### config.mk
export PLATFORM = asap7
export DESIGN_NAME = mem_port_arbiter
export DESIGN_NICKNAME = d
export VERILOG_FILES = /design/src/rtl/mem_pkg.sv /design/src/rtl/prio_aging_arb.sv /design/src/rtl/mem_port_arbiter.sv
export SDC_FILE = /design/constraint.sdc
export NUM_CORES = 1
export LEC_CHECK = 0
export BUFFER_PORTS_ARGS = -buffer_cell BUFx4_ASAP7_75t_R
export CAP_MARGIN = 30
export CORE_MARGIN = 1
export CORE_UTILIZATION = 45
export CORNER = BC
export CTS_BUF_LIST = BUFx8_ASAP7_75t_R
export CTS_CLUSTER_DIAMETER = 50
export DETAILED_ROUTE_END_ITERATION = 8
export PLACE_DENSITY = 0.72
export SETUP_SLACK_MARGIN = 50.0
export SLEW_MARGIN = 10
export SYNTH_ARGS = -nofsm -noshare
export SYNTH_HDL_FRONTEND = slang
export SYNTH_SLANG_ARGS = --single-unit
### constraint.sdc
# times in ps, capacitances in fF
create_clock -name clk -period 190 [get_ports clk]
set_input_delay 19 -clock clk [delete_from_list [all_inputs] [get_ports clk]]
set_output_delay 19 -clock clk [all_outputs]
set_load 2 [all_outputs]
### src/rtl/mem_pkg.sv
// mem_pkg: shared memory-subsystem widths, FSM states and port-owner encoding
package mem_pkg;
    localparam int MEM_ADDR_W = 5;
    localparam int MEM_DATA_W = 32;
    typedef enum logic [1:0] {IDLE, ACCESS, DONE} state_t;
    typedef enum logic {OWN_I = 1'b0, OWN_D = 1'b1} owner_t;
endpackage

### src/rtl/prio_aging_arb.sv
// prio_aging_arb: data-priority grant with an aging counter that bounds fetch starvation
module prio_aging_arb #(
    parameter int MAX_WAIT = 3
) (
    input  logic       clk,
    input  logic       reset,
    input  logic       arb_en,
    input  logic       i_req,
    input  logic       d_req,
    output logic       grant_i,
    output logic [3:0] wait_cnt
);
    assign grant_i = i_req && (!d_req || wait_cnt == 4'(MAX_WAIT));

    always_ff @(posedge clk) begin
        if (reset)
            wait_cnt <= '0;
        else if (arb_en && (i_req || d_req))
            wait_cnt <= grant_i ? 4'd0 :
                        (i_req && wait_cnt < 4'(MAX_WAIT)) ? wait_cnt + 4'd1 : wait_cnt;
    end
endmodule

### src/rtl/mem_port_arbiter.sv
// mem_port_arbiter: shares one single-port memory between fetch and data requesters
module mem_port_arbiter
    import mem_pkg::*;
#(
    parameter int ADDR_W   = MEM_ADDR_W,
    parameter int DATA_W   = MEM_DATA_W,
    parameter int MAX_WAIT = 3
) (
    input  logic              clk,
    input  logic              reset,
    input  logic              i_req,
    input  logic [ADDR_W-1:0] i_addr,
    output logic              i_ack,
    output logic [DATA_W-1:0] i_rdata,
    input  logic              d_req,
    input  logic              d_we,
    input  logic [ADDR_W-1:0] d_addr,
    input  logic [DATA_W-1:0] d_wdata,
    output logic              d_ack,
    output logic [DATA_W-1:0] d_rdata,
    output logic [ADDR_W-1:0] m_addr,
    output logic [DATA_W-1:0] m_din,
    output logic              m_rd,
    output logic              m_wr,
    input  logic [DATA_W-1:0] m_dout,
    output logic              busy
);
    state_t            state, state_nx;
    owner_t            owner;
    logic              we_q;
    logic [ADDR_W-1:0] addr_q;
    logic [DATA_W-1:0] wdata_q;
    logic              arb_en, grant_i;
    logic [3:0]        wait_cnt;

    assign arb_en = state == IDLE;

    prio_aging_arb #(.MAX_WAIT(MAX_WAIT)) u_arb (
        .clk      (clk),
        .reset    (reset),
        .arb_en   (arb_en),
        .i_req    (i_req),
        .d_req    (d_req),
        .grant_i  (grant_i),
        .wait_cnt (wait_cnt)
    );

    always_ff @(posedge clk) begin
        if (reset)
            state <= IDLE;
        else
            state <= state_nx;
    end

    always_comb begin
        state_nx = state;
        m_addr   = '0;
        m_din    = '0;
        m_rd     = 1'b0;
        m_wr     = 1'b0;
        state_nx = state == IDLE ? ((i_req || d_req) ? ACCESS : IDLE) :
                   state == ACCESS ? DONE : IDLE;
        m_addr   = state == ACCESS ? addr_q : '0;
        m_rd     = state == ACCESS && !we_q;
        m_wr     = state == ACCESS && we_q;
        m_din    = (state == ACCESS && we_q) ? wdata_q : '0;
        i_ack    = state == DONE && owner == OWN_I;
        d_ack    = state == DONE && owner == OWN_D;
        busy     = state != IDLE;
    end

    // Request fields are captured once at the arbitration edge so later input changes cannot leak in
    always_ff @(posedge clk) begin
        if (reset) begin
            owner   <= OWN_I;
            we_q    <= 1'b0;
            addr_q  <= '0;
            wdata_q <= '0;
            i_rdata <= '0;
            d_rdata <= '0;
        end else begin
            if (arb_en && (i_req || d_req)) begin
                owner   <= grant_i ? OWN_I : OWN_D;
                we_q    <= !grant_i && d_we;
                addr_q  <= grant_i ? i_addr : d_addr;
                wdata_q <= d_wdata;
            end
            if (state == ACCESS && !we_q) begin
                if (owner == OWN_I)
                    i_rdata <= m_dout;
                else
                    d_rdata <= m_dout;
            end
        end
    end
endmodule

======== Yosys cells after proc, flatten, opt, wreduce, memory -nomap -nowiden ========
Index checks and enable logic that the tools add are counted.
word-level totals
  flip-flop bits (word level) ............. 109
  input port bits ......................... 79
  output and inout bits ................... 106
  logic and storage cells ................. 42
operators by class
  $add $sub $neg .......................... 1
  magnitude comparators ................... 1
  equality and inequality tests ........... 3
  multiplexer cells ....................... 9
  bitwise logic cells ..................... 1
  reductions and logical operators ........ 19
operators by type and width
  cell                                                        count
  2-to-1 mux 32 bit                                           1
  2-to-1 mux 5 bit                                            2
  logical AND 1 bit                                           8
  2-to-1 mux 4 bit                                            2
  AND reduction 2 bit                                         3
  adder 4 x 1 -> 4 bit, second input constant                 1
  == test 4 x 2 -> 1 bit, second input constant               1
  less-than comparator 4 x 2 -> 1 bit, second input constant  1
  2-to-1 mux 2 bit                                            2
  nonzero test 2 bit                                          2
  logical NOT 1 bit                                           3
  == test 2 x 1 -> 1 bit, second input constant               1
  == test 2 bit, second input constant                        1
  logical NOT 2 bit                                           1
  logical OR 1 bit                                            2
  2-to-1 mux 1 bit                                            2
  inverter 1 bit                                              1

======== Logic depth before layout (Yosys ltp) ========
  word-level depth ........................ 5
  mapped depth ............................ 7
  mapped depth without buffers ............ 5

======== By module ========
Synthesis repeated with hierarchy kept, for this count alone.
unflattened totals
  cells, all modules ...................... 590
  area, all modules ....................... 73.381 um2
modules (own cells, without submodules)
  module            instances  cells each  area an instance (um2)  seq. area each (um2)
  mem_port_arbiter  1          564         70.276                  30.618
  prio_aging_arb    1          26          3.106                   1.166

======== Worst setup path before layout ========
No wires, ideal clock.
  path kind ............................... register -> register
  start point ............................. register state[1]
  end point ............................... register d_rdata[15]
  arrival time ............................ 157.6 ps
  data required time ...................... 174.8 ps
  slack ................................... 17.2 ps
  stages on the path, launching flop included .. 8
  path buffers ............................ 3
  period minus slack after synthesis ...... 172.8 ps
  cell sequence ........................... DFFHQNx1 > BUFx6f > INVx2 > OR4x1 > BUFx3 > BUFx3 > NAND2x1 > OA211x2
between the ends
  longest elaborated chain between the ends .. 3
ends and longest elaborated chain
  element                               RTL line                RTL
  start: declaration                    mem_port_arbiter.sv:28  state_t state, state_nx;
  start signal: assignment              mem_port_arbiter.sv:52  state <= state_nx;
  == test 2 x 1 -> 1 bit                mem_port_arbiter.sv:88  if (state == ACCESS && !we_q) begin
  logical AND 1 bit                     mem_port_arbiter.sv:88
  AND reduction 2 bit (no source line)  --
  end signal: assignment                mem_port_arbiter.sv:92  d_rdata <= m_dout;
  end: declaration                      mem_port_arbiter.sv:20  output logic [DATA_W-1:0] d_rdata,
No other way between the ends.
A chain may end at the register's enable or synchronous reset.

======== Worst setup path after layout ========
  start point ............................. register state[1]
  end point ............................... output m_din[10]
between the ends
  longest elaborated chain between the ends .. 3
ends and longest elaborated chain
  element                 RTL line                RTL
  == test 2 x 1 -> 1 bit  mem_port_arbiter.sv:66  m_din = (state == ACCESS && we_q) ? wdata_q : '0;
  logical AND 1 bit       mem_port_arbiter.sv:66
  2-to-1 mux 32 bit       mem_port_arbiter.sv:66
  end: declaration        mem_port_arbiter.sv:22  output logic [DATA_W-1:0] m_din,
No other way between the ends.

==> results.txt <==
Setup violators final -> 80
Antenna Nets Post-Route -> 0
Grt ovf -> 0
DRC Markers -> 0
Fin Hold WS -> 1.166 ps
Gr usage total -> 10.54%
Post-route cell area -> 106.7 um2
WL final -> 1799 um
Ys flop type -> DFFHQNx1
Ys Warns -> 1
Fin crit share -> 109.5%
Worst-Skew Late Latency -> 43 ps
Hold Vio Cnt, Final -> 0
Syn_nets -> 591
Via count -> 5,727
Mapped cell area -> 67.43 um2
Vias per std cell -> 6.675
Max VDD drop -> 6377 uV
Hold crit path type -> in2reg
Clock skew -> 3.459 ps
Fmax -> 4.808 GHz
Status -> finished, violations left
Main combinational cell family by area after synthesis -> simple AND/OR/NAND/NOR gates
Post-synthesis adder-cell area fraction -> 0%
Die X -> 14.24 um
Sink Count -> 109
Area growth, synth to finish -> 58.20%
Max-cap violations -> 0
N_diodes -> 0
Compound-Gate Fraction of Synth Area -> 19.26%
IO Count -> 185
Syn Inst Count -> 512
# port buffers -> 184
Crit path DAT -> 189 ps
CP startpoint kind -> register
Sequential fraction of the synthesis area -> 47.14%
Yosys reg bits -> 109
Post-synth top cells -> DFFHQNx1 (109), NAND2x1 (106), OA211x2 (96)
Async SR Flop Fraction -> 0%
P_leak -> 78.70 nW
Minimum clock period after layout -> 208.0 ps
TritonCTS clock tree -> done
RSZ-0062 raised after global routing -> yes
DP Wirelength -> 1168 um
Power Density -> 20,950 nW/um2
Worst path required time -> 171 ps
Worst-path fanout max -> 7
Most common cell in the netlist -> DFFHQNx1
Synth area leaders -> DFFHQNx1 (47%), OA211x2 (17%), NAND2x1 (14%)
Full die area -> 202.8 um2
Row cnt -> 45
Simple-Gate Fraction of Synth Area -> 23.85%
Placed inst area -> 89.48 um2
First-pass GRT wire length -> 2694 um
Share of cells above drive strength 1 -> 64.45%
Crit Path Class -> reg2out
Syn avg cell area -> 0.1317 um2
Yosys top cell by area -> DFFHQNx1
Fin nets -> 843
Htree depth -> 3
Failing checks -> setup timing
Synth top area share -> 47.14%
Sum Neg Setup Slack -> -645.3 ps
GPL Wtd Cong -> 0.5557
Area of the core -> 148.3 um2
Clk root buf -> BUFx8
Initial Util -> 45.48%
Die H -> 14.24 um
Clock Path Buffers -> 2
First drt pass iteration count -> 3
Total clock buffers created by CTS -> 9
Post-DR wirelength/cell -> 2.097 um
Final Max Slew Viols -> 0
Netlist cell types -> 26
CP Capture Type -> output port
Initial DRC count -> 165
Rel. slew slack -> 64.07%
Largest net degree at the start of global routing -> 73
Slew @ Worst Pin -> 115.0 ps
XOR/XNOR share of the synthesized area -> 0%
Clk pin slew, worst setup/hold paths -> 16 ps
Worst setup margin -> -17.99 ps
Vias in the first global route -> 5,423
[flip-flops by register name, indices dropped and copies added, names as in the netlist]
name	count
addr_q	5
d_rdata	32
i_rdata	32
owner	1
state	2
u_arb.wait_cnt	4
wdata_q	32
we_q	1
[repair_timing]
item	4_1_cts	5_1_grt
hold endpoints to repair	3	34
setup buffers	20	2
gates resized for setup	194	47
setup endpoints to repair	145	150
hold buffers	2	31
pin swaps	32	66
gates cloned	21	0
[worst max-delay path: stages (launching register included)]
cell      delay [ps]
DFFHQNx1          46
INVx3              7
OR3x2             37
BUFx12f           21
NOR2x2            11
BUFx6f            13
[routing by layer]
metal | GRT usage [%] | routed length [um] | up-vias
M1 | - | - | 2200
M2 | 23.83 | 660 | 3018
M3 | 19.89 | 836 | 383
M4 | 3.654 | 194 | 126
M5 | 4.413 | 108 | 0
M6 | 0 | 0 | 0
M7 | 0 | 0 | -
[through the flow]
step                util [%]  setup slack (ps)  power [mW]  instances
detailed placement     60.34             17.40       1.522        767
floorplan                  -             24.25       1.377        512
global route           71.95            -23.14       2.288        858
finish                 71.95            -17.99       2.235        858
CTS                    68.56            -16.00       2.179        825
global placement       60.34             21.18       1.517        767
[kinds of logic after synthesis]
kind of cell    Yosys count
compound gates          111
flops                   109
buf+inv                 114
simple gates            178
[where the power goes]
group	total (mW)	switching, mW	internal (mW)
clock network	0.566	0.294	0.272
logic	0.613	0.250	0.363
registers	1.06	0.0826	0.973
total	2.24	0.626	1.61
[cells in the final DEF (no fill, tap or decap)]
| cell type | Yosys | routed |
|---|---|---|
| AND2x2 | 1 | 1 |
| AND2x4 | 1 | 1 |
| AND3x1 | 6 | 5 |
| AND3x4 | 0 | 1 |
| AND4x1 | 2 | 2 |
| AND5x1 | 6 | 5 |
| AND5x2 | 0 | 1 |
| AO21x1 | 5 | 4 |
| AO21x2 | 0 | 1 |
| AO32x1 | 1 | 1 |
| AOI211x1 | 1 | 1 |
| AOI21x1 | 1 | 1 |
| BUFx10 | 0 | 2 |
| BUFx12f | 0 | 9 |
| BUFx2 | 26 | 36 |
| BUFx3 | 7 | 13 |
| BUFx4 | 0 | 139 |
| BUFx4f | 4 | 11 |
| BUFx6f | 2 | 69 |
| BUFx8 | 0 | 11 |
| DFFHQNx1 | 109 | 109 |
| INVx1 | 73 | 70 |
| INVx2 | 2 | 3 |
| INVx3 | 0 | 1 |
| INVx4 | 0 | 4 |
| INVx5 | 0 | 1 |
| NAND2x1 | 106 | 56 |
| NAND2x2 | 0 | 50 |
| NAND3x2 | 0 | 1 |
| NOR2x1 | 41 | 8 |
| NOR2x2 | 0 | 33 |
| OA211x2 | 96 | 96 |
| OA21x2 | 1 | 1 |
| OA22x2 | 5 | 5 |
| OAI21x1 | 1 | 1 |
| OR3x1 | 7 | 5 |
| OR3x2 | 0 | 2 |
| OR4x2 | 0 | 3 |
| OR5x1 | 5 | 5 |
[final cells by class]
class,instances,area (um2)
clock buffer,11,1.925
fill,687,41.60
sequential,109,31.78
multi-input combinational,290,34.53
inverter,75,3.470
tap,90,2.624
timing repair buffer,279,32.06
clock inverter,4,0.2916
[path summary, 6_finish.rpt]
kind | from | to | slack [ps] | cells after the start
max | state[1]$_SDFF_PP0_ | m_din[10] | -18 | 5
min | reset | state[0]$_SDFF_PP0_ | 1 | 3
max reg2reg | state[0]$_SDFF_PP0_ | wdata_q[21]$_SDFFE_PP0P_ | -8 | 9
min reg2reg | u_arb.wait_cnt[2]$_SDFFE_PP0P_ | u_arb.wait_cnt[2]$_SDFFE_PP0P_ | 45 | 1
Note: power is estimated with default switching activity, not from simulation.
